--- config.mk ---
export PLATFORM = asap7
export DESIGN_NAME = clint_timer
export DESIGN_NICKNAME = d
export VERILOG_FILES = /design/src/rtl/clint_timer.sv
export SDC_FILE = /design/constraint.sdc
export NUM_CORES = 1
export LEC_CHECK = 0
export ABC_AREA = 1
export ABC_CLOCK_PERIOD_IN_PS = 400
export BUFFER_PORTS_ARGS = -buffer_cell BUFx3_ASAP7_75t_R
export CAP_MARGIN = 20
export CORE_MARGIN = 1.2
export CORE_UTILIZATION = 40
export CORNER = TC
export DETAILED_ROUTE_END_ITERATION = 10
export PLACE_DENSITY = 0.57
export SLEW_MARGIN = 20
export SYNTH_ARGS = -nofsm -noshare
export SYNTH_HDL_FRONTEND = slang
export SYNTH_SLANG_ARGS = --single-unit
--- constraint.sdc ---
# times in ps, capacitances in fF
create_clock -name clock -period 400 [get_ports clock]
set_input_delay 60 -clock clock [delete_from_list [all_inputs] [get_ports clock]]
set_output_delay 60 -clock clock [all_outputs]
set_load 3 [all_outputs]
--- src/rtl/clint_timer.sv ---
// -----------------------------------------------------------------------------
// clint_timer
//
// Machine-level timer and software-interrupt source. Keeps the free-running
// 64-bit mtime counter (also exported to the CSR unit for TIME/TIMEH), holds
// the 64-bit mtimecmp compare value and the MSIP bit, and exposes all three as
// 32-bit memory-mapped registers on a simple valid/ready data bus.
//
// Register map (byte offsets, bits [1:0] of mem_addr ignored):
//   0x0000  MSIP            bit 0 only, other bits read 0
//   0x4000  MTIMECMP[31:0]
//   0x4004  MTIMECMP[63:32]
//   0xBFF8  MTIME[31:0]
//   0xBFFC  MTIME[63:32]
//   other   reads 0, writes ignored, response still given
//
// Build option:
//   CLINT_MSIP_EN  defined   -> MSIP register implemented, drives soft_irq
//                  undefined -> offset 0x0000 is unmapped, soft_irq tied 0
//
// Parameters:
//   TICK_DIV  clock cycles per mtime increment (>= 1)
//   ADDR_W    width of the decoded bus offset
//
// Ports:
//   clock      in   system clock
//   reset      in   synchronous, active-high reset
//   mem_valid  in   bus request
//   mem_we     in   1 = write, 0 = read
//   mem_addr   in   byte offset
//   mem_wdata  in   write data
//   mem_wstrb  in   byte enables for writes
//   mem_ready  out  one-cycle response strobe, one cycle after acceptance
//   mem_rdata  out  read data, valid while mem_ready = 1
//   mtime      out  current timer value
//   timer_irq  out  MTIP, registered (mtime >= mtimecmp)
//   soft_irq   out  MSIP bit 0
// -----------------------------------------------------------------------------
module clint_timer #(
  parameter int TICK_DIV = 1,
  parameter int ADDR_W   = 16
) (
  input  logic              clock,
  input  logic              reset,
  input  logic              mem_valid,
  input  logic              mem_we,
  input  logic [ADDR_W-1:0] mem_addr,
  input  logic [31:0]       mem_wdata,
  input  logic [3:0]        mem_wstrb,
  output logic              mem_ready,
  output logic [31:0]       mem_rdata,
  output logic [63:0]       mtime,
  output logic              timer_irq,
  output logic              soft_irq
);

  // Prescaler width; a one-bit counter is kept even when TICK_DIV = 1 so the
  // terminal-count compare below stays uniform (it is then always true).
  localparam int DIV_W = (TICK_DIV > 1) ? $clog2(TICK_DIV) : 1;
  localparam logic [DIV_W-1:0] DIV_LAST = DIV_W'(TICK_DIV - 1);

  localparam logic [ADDR_W-1:0] OFF_MSIP     = ADDR_W'('h0000);
  localparam logic [ADDR_W-1:0] OFF_MTCMP_LO = ADDR_W'('h4000);
  localparam logic [ADDR_W-1:0] OFF_MTCMP_HI = ADDR_W'('h4004);
  localparam logic [ADDR_W-1:0] OFF_MTIME_LO = ADDR_W'('hBFF8);
  localparam logic [ADDR_W-1:0] OFF_MTIME_HI = ADDR_W'('hBFFC);
  localparam logic [ADDR_W-1:0] WORD_MASK    = ~ADDR_W'(3);

  // Bus FSM encoding
  localparam logic [0:0] IDLE = 1'b0;
  localparam logic [0:0] RESP = 1'b1;

  logic [0:0]       state;
  logic [DIV_W-1:0] div_cnt;
  logic [63:0]      mtimecmp;

  logic [ADDR_W-1:0] addr_word;
  logic              accept;
  logic              wr;
  logic              sel_mtcmp_lo;
  logic              sel_mtcmp_hi;
  logic              sel_mtime_lo;
  logic              sel_mtime_hi;
  logic [31:0]       rd_word;

  // Replace the enabled bytes of a 32-bit word with the write data.
  function automatic logic [31:0] byte_merge(input logic [31:0] cur,
                                             input logic [31:0] wdata,
                                             input logic [3:0]  strb);
    logic [31:0] res;
    res = cur;
    for (int b = 0; b < 4; b++) begin
      if (strb[b]) res[8*b +: 8] = wdata[8*b +: 8];
    end
    return res;
  endfunction

  // Address decode. Masking rather than slicing keeps every address bit
  // in the expression while ignoring the byte-lane bits.
  assign addr_word    = mem_addr & WORD_MASK;
  assign sel_mtcmp_lo = (addr_word == OFF_MTCMP_LO);
  assign sel_mtcmp_hi = (addr_word == OFF_MTCMP_HI);
  assign sel_mtime_lo = (addr_word == OFF_MTIME_LO);
  assign sel_mtime_hi = (addr_word == OFF_MTIME_HI);

  // A request is only taken in IDLE; a valid held through RESP waits for
  // the next IDLE cycle, giving one access per two cycles at best.
  assign accept = mem_valid && (state == IDLE);
  assign wr     = accept && mem_we;

  // ---------------------------------------------------------------------------
  // MSIP (optional)
  // ---------------------------------------------------------------------------
`ifdef CLINT_MSIP_EN
  logic msip;
  logic sel_msip;

  assign sel_msip = (addr_word == OFF_MSIP);

  always_ff @(posedge clock) begin
    if (reset) begin
      msip <= 1'b0;
    end else if (wr && sel_msip && mem_wstrb[0]) begin
      msip <= mem_wdata[0];
    end
  end

  assign soft_irq = msip;
`else
  assign soft_irq = 1'b0;
`endif

  // ---------------------------------------------------------------------------
  // Read mux: sees the registers before any update at this edge.
  // ---------------------------------------------------------------------------
  always_comb begin
    rd_word = 32'h0;
`ifdef CLINT_MSIP_EN
    if (sel_msip) rd_word = {31'h0, msip};
`endif
    if (sel_mtcmp_lo) rd_word = mtimecmp[31:0];
    if (sel_mtcmp_hi) rd_word = mtimecmp[63:32];
    if (sel_mtime_lo) rd_word = mtime[31:0];
    if (sel_mtime_hi) rd_word = mtime[63:32];
  end

  // ---------------------------------------------------------------------------
  // mtime and prescaler
  // ---------------------------------------------------------------------------
  // A bus write to either half takes the place of the tick for that cycle and
  // restarts the prescaler; the untouched half keeps its value (no carry).
  always_ff @(posedge clock) begin
    if (reset) begin
      mtime   <= 64'h0;
      div_cnt <= '0;
    end else if (wr && sel_mtime_lo) begin
      mtime[31:0] <= byte_merge(mtime[31:0], mem_wdata, mem_wstrb);
      div_cnt     <= '0;
    end else if (wr && sel_mtime_hi) begin
      mtime[63:32] <= byte_merge(mtime[63:32], mem_wdata, mem_wstrb);
      div_cnt      <= '0;
    end else if (div_cnt == DIV_LAST) begin
      // Natural 64-bit wrap from all-ones to zero.
      mtime   <= mtime + 64'd1;
      div_cnt <= '0;
    end else begin
      div_cnt <= div_cnt + DIV_W'(1);
    end
  end

  // ---------------------------------------------------------------------------
  // mtimecmp
  // ---------------------------------------------------------------------------
  always_ff @(posedge clock) begin
    if (reset) begin
      mtimecmp <= 64'hFFFF_FFFF_FFFF_FFFF;
    end else if (wr && sel_mtcmp_lo) begin
      mtimecmp[31:0] <= byte_merge(mtimecmp[31:0], mem_wdata, mem_wstrb);
    end else if (wr && sel_mtcmp_hi) begin
      mtimecmp[63:32] <= byte_merge(mtimecmp[63:32], mem_wdata, mem_wstrb);
    end
  end

  // ---------------------------------------------------------------------------
  // Timer interrupt: registered unsigned compare of the current registers,
  // so it trails any change of mtime or mtimecmp by one cycle.
  // ---------------------------------------------------------------------------
  always_ff @(posedge clock) begin
    if (reset) begin
      timer_irq <= 1'b0;
    end else begin
      timer_irq <= (mtime >= mtimecmp);
    end
  end

  // ---------------------------------------------------------------------------
  // Bus FSM and read-data capture
  // ---------------------------------------------------------------------------
  // Reset wins over an acceptance in the same cycle, so an aborted request
  // neither writes (register blocks above check reset first) nor responds.
  always_ff @(posedge clock) begin
    if (reset) begin
      state     <= IDLE;
      mem_rdata <= 32'h0;
    end else begin
      case (state)
        IDLE: begin
          if (mem_valid) begin
            mem_rdata <= rd_word;
            state     <= RESP;
          end
        end
        RESP:    state <= IDLE;
        default: state <= IDLE;
      endcase
    end
  end

  assign mem_ready = (state == RESP);

endmodule

==> run metrics, run 1 <==
Layout area overhead 14.5%; vias in the first global route 14000; row cnt 81; Clock transition at path regs 14 ps; Comb pwr share 11.7%; Finished Cell Area 223 um2; detailed placer's ending HPWL 4.82 mm; slowest cell delay on critical path 75 ps; CP required 461 ps; CTS tree done; largest net degree at the start of global routing 113; Sw Pwr 0.000341 W; Setup violations, final 0; status finished clean; via count 15800; setup bufs post-CTS 0; Final ANT Viol Nets 0; unrepaired setup endpoints after global routing false; area post-placement 213 um2; clock latency on the worst-skew pair 86 ps; clk buf depth 2; M2 WL 2.29 mm; Iteration-0 DRC Markers 249; Post-Syn Instances 1686; WP data arrival 443 ps; placed cell count 1974; Lkg Pwr 215 nW; Port Buf Inserts 151; global-route wire length before repair 8.69 mm; gr usage total 12.3%; clk_skew 10.5 ps; P_int 0.00100 W; CTS Buf Count 17; core area 482 um2; CP Class reg2reg; Synth Register Bits 163; final net count 1905; yosys warns 1; DR WL M3 3.15 mm; fin util 46.4%; Fin. Hold Viols 0; Highest Clock Rate 2620 MHz; share of layout cells above drive strength 1 23.1%; drt total wl 6.06 mm; clock share of power 51.0%; clk sink count 163; Switching Fraction 25.4%; H-tree levels 4; Tmin final 382 ps; Seq pwr share 37.3%; DIE HEIGHT 24.5 um; startpoint types register; Die Footprint 600 um2; worst-path cell chain NOR2x1 -> NAND2x1 -> NOR2x1 -> NAND3x1 -> NOR3x1 -> AND2x2 -> OAI21x1 -> NAND2x1 -> AOI21x1; sequential share of the synthesized area 24.4%; PwrDens 6010 mW/mm2; Initial Utilization 40.5%; global route overflow 0; Fin Setup TNS 0 ps; I/O Pins 155; Root Buffer BUFx8; Worst Setup End Kind register; Final Cycle Share 95.6%; GPL Wtd Cong 0.588; slowest CP cell DFFHQNx1; DR WL/cell 2.99 um; Pre-antenna DRT Iters 4; Max Cap Viol 0; M4 WL post-DR 486 um; synthesized area 195 um2; syn_area_per_cell 0.116 um2; peak supply drop 0.00563 V; Crit Path Max Fanout 10; Vias/cell 7.82; worst slew pin tran 197 ps; slew margin rel. 38.5%; ant diodes 0; post-route insts no fill 2024; # DRC 0; chip width 24.5 um; final count of pins violating max slew 0; class of the worst hold path in2reg; synth unique cells 40
-- power groups by stage --
stage	combinational, W	clock [W]	sequential (W)
CTS	0.000154	0.000687	0.000501
detailed placement	0.000151	0	0.000515
floorplan	0.000102	0	0.000511
global placement	0.000151	0	0.000515
global route	0.000163	0.000706	0.000501
finish	0.000157	0.000685	0.000501
-- Yosys cell counts, drive strengths merged --
cell	count	area share, %
MAJ	22	1.5
OA22	5	0.37
AND4	9	0.47
OAI21	184	11
NOR3	13	1.1
OR5	1	0.060
AND3	78	3.5
AO221	5	0.37
OR2	5	0.22
OA211	1	0.060
XOR2	27	2.2
AOI21	145	8.7
OA21	15	0.78
OR3	22	0.99
NOR2	216	9.8
OAI22	5	0.37
INV	243	5.6
AO22	2	0.13
AO21	59	2.6
NAND2	204	9.4
DFFHQN	163	24
NAND3	57	4.8
AOI211	2	0.18
OR4	6	0.31
AOI221	33	3.5
XNOR2	19	1.6
TIELO	1	0.022
BUF	94	3.7
AND2	43	2.0
AOI22	7	0.52
-- registers in the layout (all words and copies together) (netlist names) --
name and count:
mtime 64, mem_ready 1, mtimecmp 64, mem_rdata 32, timer_irq 1, div_cnt 1
-- layout make-up --
cell class	count	area [um2]
fillers	2580	258
multi-input cells	1185	129
flip-flops and latches	163	47.5
repair buffers	237	21.9
inverters	243	10.9
clock buffers	28	8.37
well taps	162	4.72
clock inverters	4	0.379
tie cells	2	0.0875
-- metrics by stage --
step	worst slack, ps	hold WS [ps]	power, W
final	17.7	4.09	0.00134
after global routing	9.30	0.0510	0.00137
after CTS	27.5	0.117	0.00134
after detailed placement	2.05	51.9	0.000666
after global placement	4.30	51.6	0.000666
after floorplan	61.8	50.3	0.000613
-- placed cells by master (no fill, tap or decap), types with 16 or more instances in the layout --
cell type,count
AND2x2,42
AND3x1,78
AO21x1,59
AOI21x1,145
AOI221x1,33
BUFx16f,16
BUFx2,16
BUFx3,207
DFFHQNx1,163
INVx1,231
MAJx2,22
NAND2x1,197
NAND3x1,55
NOR2x1,213
OAI21x1,184
OR3x1,22
XNOR2x2,19
XOR2x2,27
-- final timing paths --
| check | from | end | slack (ps) | depth (start not counted) |
|---|---|---|---|---|
| setup / recovery | mtime[8] | mtime[59] | 18 | 9 |
| hold reg to reg | mtimecmp[50] | mtimecmp[50] | 52 | 1 |
| setup reg to reg | mtime[8] | mtime[59] | 18 | 9 |
| hold / removal | mem_wdata[20] | mtimecmp[52] | 4 | 3 |
-- cells by family after synthesis --
| kind of cell | share of synthesized area (%) |
|---|---|
| AO/OA/AOI/OAI | 28.6 |
| XOR/XNOR | 3.78 |
| adder cells (fa/ha/maj) | 1.48 |
| buffers and inverters | 9.29 |
| flip-flops | 24.4 |
| other | 0.0224 |
| AND/OR/NAND/NOR | 32.5 |
-- metal layers --
metal  vias to the layer above  part of all wire, %  global-route usage (%)
M7                           -                    0                       0
M6                           0                    0                       0
M5                           0                  2.3                    2.70
M4                         107                  8.0                    2.55
M3                         849                   52                    26.7
M2                        9033                   38                    27.3
M1                        5839                    -                       -
-- worst max-delay path: cells and delay by family, from the launching register on --
family           cells  cell delay, ps
AND/OR/NAND/NOR      7             246
flip-flops           1              75
AO/OA/AOI/OAI        2              26
-- what timing repair did --
item                                   4_1_cts  5_1_grt
endpoints found under the hold margin       19        3
hold buffers                                13        3
resized for setup                            0        0
Note: power is estimated with default switching activity, not from simulation.
==> run 2: changes to the inputs <==
- BUFFER_PORTS_ARGS: -buffer_cell BUFx3_ASAP7_75t_R -> -buffer_cell BUFx2_ASAP7_75t_R
- CORE_MARGIN: 1.2 -> 1
==> run 2 against run 1 <==
Utilization fell by 0.94 points. Die area fell by 3.2%. Final cell count fell by 0.74%. Sequential power barely moved. First-iteration DRC count fell by 4.4%. Worst hold slack improved by 0.54 ps. Flip-flop and latch count did not move. Combinational power fell by 8%. Clock skew fell by 3.3 ps. Cell area fell by 2.0%. Fmax rose by 0.14%. Routed wire length rose by 0.13%.
==> run metrics, run 2 (synthesized netlist as in run 1, its figures left out) <==
status finished clean; largest net degree at the start of global routing 61 (-46%); clk sink count 163 (unchanged); reg-to-reg startpoint mtime[11]; core area 482 um2 (unchanged); Final ANT Viol Nets 0 (unchanged); worst-path cell chain NOR2x1 -> NAND3x1 -> NOR2x2 -> NAND3x1 -> NOR3x1 -> AND2x2 -> OAI21x1 -> NAND2x1 -> AOI21x1; I/O Pins 155 (unchanged); final net count 1891 (-0.73%); reg2reg path depth 9 (unchanged); peak supply drop 0.00530 V (-5.8%); CTS Buf Count 17 (unchanged); H-tree levels 4 (unchanged); global-route wire length before repair 8.69 mm (about the same); total chip power 0.00128 W (-4.4%); placed cell count 1976 (+0.10%); Tmin final 382 ps (-0.542 ps); most frequent CP cell NAND3x1; slew margin rel. 43.1% (+4.6 points); Initial Utilization 40.5% (unchanged); critical path endpoint mtime[55]; Highest Clock Rate 2620 MHz (+0.14%); clock latency on the worst-skew pair 83 ps (-4 ps); top flop regs mtime (64), mtimecmp (64), mem_rdata (32); post-route insts no fill 2009 (-0.74%); Vias/cell 7.82 (about the same); ant diodes 0 (unchanged); global route overflow 0 (unchanged); register area 47.5 um2 (unchanged); Setup violations, final 0 (unchanged); DR WL/cell 3.02 um (+0.88%); Iteration-0 DRC Markers 238 (-4.4%); M4 WL post-DR 515 um (+6.0%); GPL Wtd Cong 0.618 (+5.2%); Hold WS 4.63 ps (+0.541 ps); Lkg Pwr 205 nW (-4.9%); Final Cycle Share 95.4% (-0.14 points); WP data arrival 442 ps (about the same); Root Buffer BUFx8; row cnt 81 (unchanged); worst r2r dst mtime[55]; slowest cell delay on critical path 82 ps (+7 ps); multi-input logic area 129 um2 (about the same); CP required 461 ps (about the same); chip width 24.1 um (-1.6%); most frequent cells in the layout INVx1, NOR2x1, NAND2x1, OAI21x1, DFFHQNx1; gr usage total 12.5% (+0.26 points); final count of pins violating max slew 0 (unchanged); Critical path origin mtime[11]; startpoint types register; Layout area overhead 12.1%; share of layout cells above drive strength 1 22.5% (-0.57 points); worst slew pin tran 182 ps (-14.8 ps); Fin Setup TNS 0 ps (unchanged); M2 WL 2.30 mm (+0.39%); clk_skew 7.27 ps (-3.25 ps); PwrDens 5870 mW/mm2 (-2.4%); drt total wl 6.07 mm (+0.13%); class of the worst hold path in2reg; Die Footprint 580 um2 (-3.2%); via count 15700 (-0.70%); Clock transition at path regs 14 ps (about the same); slowest CP cell DFFHQNx1; # DRC 0 (unchanged); unrepaired setup endpoints after global routing false; CP Class reg2reg; FF-to-FF setup slack 18 ps (about the same); Worst Setup End Kind register; CTS tree done; fin util 45.4% (-0.94 points); Crit Path Max Fanout 10 (unchanged); Fin. Hold Viols 0 (unchanged); clk buf depth 2 (unchanged); DIE HEIGHT 24.1 um (-1.6%); DR WL M3 3.11 mm (-1.3%); Max Cap Viol 0 (unchanged); detailed placer's ending HPWL 4.85 mm (+0.67%); setup bufs post-CTS 0 (unchanged); Port Buf Inserts 151 (unchanged); fill cell count 2625 (+1.7%); commonest non-fill, non-tap cell in the layout INVx1; Pre-antenna DRT Iters 4 (unchanged); vias in the first global route 13900 (-0.50%)
## run 2: timing repair
item                                    4_1_cts  5_1_grt
endpoints found under the hold margin         2        0
hold buffers                                  2        0
resized for setup                             0        1
endpoints found under the setup margin        0       31
## run 2: how the worst min path moves through the flow
stage | from | to | slack [ps] | depth (start not counted)
2_1_floorplan | mtimecmp[32] | mtimecmp[32] | 50 | 1
3_3_place_gp | mtimecmp[50] | mtimecmp[50] | 52 | 1
3_5_place_dp | mtimecmp[50] | mtimecmp[50] | 52 | 1
4_1_cts | mem_wdata[4] | mtimecmp[36] | 0.06 | 3
5_1_grt | mem_wdata[4] | mtimecmp[36] | 0.08 | 3
6_report | mem_wdata[4] | mtimecmp[36] | 5 | 3
## run 2: critical path, delay by kind of cell, from the launching register on
kind | cells | cell delay [ps]
AO/OA/AOI/OAI | 2 | 26
flip-flops | 1 | 82
AND/OR/NAND/NOR | 7 | 245
## run 2: layer usage
layer  vias up  global-route usage [%]  share of wire, %
M1        5810                       -                 -
M2        8882                    28.0                38
M3         908                    26.8                51
M4         117                    2.96               8.5
M5           0                    2.73               2.4
M6           0                       0                 0
M7           -                       0                 0
## run 2: cell type report
type | count | area share [%]
multi-input cells | 1185 | 59.2
repair buffers | 223 | 8.26
inverters | 243 | 4.98
tie cells | 2 | 0.0400
clock inverters | 3 | 0.0999
flip-flops and latches | 163 | 21.7
clock buffers | 28 | 3.57
well taps | 162 | 2.16
## run 2: through the flow
| stage | setup slack, ps | area [um2] |
|---|---|---|
| after CTS | 3.65 | 219 |
| after global routing | 12.8 | 219 |
| after detailed placement | -0.992 | 211 |
| final | 18.3 | 219 |
| after floorplan | 61.8 | 195 |
| after global placement | 6.00 | 211 |
## run 2: power breakdown
group / total, W / internal (W) / switching (W)
logic: 0.000145 / 0.0000471 / 0.0000975
registers: 0.000502 / 0.000493 / 0.00000879
clock network: 0.000637 / 0.000415 / 0.000222
==> run 3: changes to the inputs <==
- RECOVER_POWER: unset -> 100
==> run 3 against run 2 <==
Combinational power is essentially flat. Final cell count is the same. Die area is the same. Sequential power is essentially flat. Largest power group unchanged. Highest routed layer unchanged.
==> run metrics, run 3 (synthesized netlist as in run 1, its figures left out) <==
global route overflow 0 (unchanged); largest net degree at the start of global routing 61 (unchanged); WP data arrival 456 ps (+14 ps); DIE HEIGHT 24.1 um (unchanged); reg-to-reg startpoint mem_ready; CP required 468 ps (+8 ps); total chip power 0.00128 W (about the same); status finished clean; Tmin final 388 ps (+6.32 ps); final net count 1891 (unchanged); Max Cap Viol 0 (unchanged); fin util 45.2% (-0.17 points); Final Cycle Share 97.0% (+1.6 points); Vias/cell 7.86 (+0.45%); Iteration-0 DRC Markers 210 (-12%); Port Buf Inserts 151 (unchanged); clock latency on the worst-skew pair 83 ps (about the same); DR WL/cell 3.02 um (about the same); detailed placer's ending HPWL 4.85 mm (unchanged); Layout area overhead 11.7%; global-route wire length before repair 8.69 mm (unchanged); I/O Pins 155 (unchanged); gr usage total 12.5% (unchanged); hold path startpoint mem_wdata[4]; clk sink count 163 (unchanged); M2 WL 2.31 mm (+0.35%); CTS Buf Count 17 (unchanged); final count of pins violating max slew 0 (unchanged); Crit Path Max Fanout 29 (+19); Die Footprint 580 um2 (unchanged); slew margin rel. 38.7% (-4.4 points); chip width 24.1 um (unchanged); ant diodes 0 (unchanged); unrepaired setup endpoints after global routing false; Final ANT Viol Nets 0 (unchanged); share of layout cells above drive strength 1 22.0% (-0.54 points); commonest non-fill, non-tap cell in the layout INVx1; GPL Wtd Cong 0.618 (unchanged); FF-to-FF setup slack 12 ps (-6 ps); CP Class reg2reg; Worst Hold Depth 3 (unchanged); Initial Utilization 40.5% (unchanged); reg2reg path depth 9 (unchanged); via count 15800 (+0.45%); Fin. Hold Viols 0 (unchanged); fill cell count 2634 (+0.34%); core area 482 um2 (unchanged); most frequent cells in the layout INVx1, NOR2x1, NAND2x1, OAI21x1, BUFx2; DR WL M3 3.10 mm (-0.26%); CTS tree done; Critical path origin mem_ready; # DRC 0 (unchanged); Highest Clock Rate 2580 MHz (-1.6%); H-tree levels 4 (unchanged); row cnt 81 (unchanged); drt total wl 6.07 mm (about the same); M4 WL post-DR 517 um (+0.39%); worst r2r dst mtime[48]; Pre-antenna DRT Iters 4 (unchanged); Clock transition at path regs 14 ps (about the same); worst slew pin tran 196 ps (+14.1 ps); Root Buffer BUFx8; Fin Setup TNS 0 ps (unchanged); class of the worst hold path in2reg; startpoint types register; vias in the first global route 13900 (unchanged); setup bufs post-CTS 0 (unchanged); clk buf depth 2 (unchanged); critical path endpoint mtime[48]; Worst Setup End Kind register; top flop regs mtime (64), mtimecmp (64), mem_rdata (32); clk_skew 6.38 ps (-0.881 ps); Setup violations, final 0 (unchanged); peak supply drop 0.00531 V (about the same); PwrDens 5890 mW/mm2 (+0.29%); Lkg Pwr 202 nW (-1.1%)
[run 3: worst min-delay path by stage]
stage / to / slack (ps)
6_report: mtimecmp[36] / 5
5_1_grt: mtimecmp[36] / 0.08
4_1_cts: mtimecmp[36] / 0.06
3_5_place_dp: mtimecmp[50] / 52
3_3_place_gp: mtimecmp[50] / 52
2_1_floorplan: mtimecmp[32] / 50
[run 3: stage by stage]
step,instance area [um2],std cells,hold WS (ps),worst slack [ps]
after floorplan,195,1687,50.3,61.8
after global placement,211,1976,51.5,6.00
after detailed placement,211,1976,52.0,-0.992
after CTS,219,2009,0.0627,3.65
after global routing,218,2009,0.0793,6.51
final,218,2009,4.81,11.9
[run 3: cell type report]
cell class / count / area (um2) / share of cell area, %
Inverter: 243 / 10.8 / 4.94
Tie cell: 2 / 0.0875 / 0.0401
Clock inverter: 3 / 0.219 / 0.100
Sequential cell: 163 / 47.5 / 21.8
Clock buffer: 28 / 7.81 / 3.58
Multi-Input combinational cell: 1185 / 129 / 59.3
Tap cell: 162 / 4.72 / 2.17
Timing Repair Buffer: 223 / 17.6 / 8.09
[run 3: critical path, stage by stage (launching register included)]
cell      delay (ps)
DFFHQNx1          61
AND3x2            56
INVx1             34
NOR2x1            20
BUFx6f            37
NAND2x1           46
NAND2x2           37
INVx2             29
NAND2x1           21
AOI21x1           14
[run 3: power breakdown]
part           total (W)  internal, W  switching (W)
Combinational   0.000144    0.0000462      0.0000971
Clock           0.000638     0.000415       0.000223
Sequential      0.000502     0.000493     0.00000872
[run 3: per-layer routing]
layer	vias up	GRT usage (%)	part of all wire, %
M2	8944	28.0	38
M3	913	26.8	51
M4	120	2.96	8.5
M5	0	2.73	2.5
M6	0	0	0
M1	5810	-	-
M7	-	0	0
[run 3: what timing repair did]
action                     in CTS  in global routing
setup endpoints to repair       0                 31
hold endpoints to repair        2                  0
hold buffers                    2                  0
resized for setup               0                  1
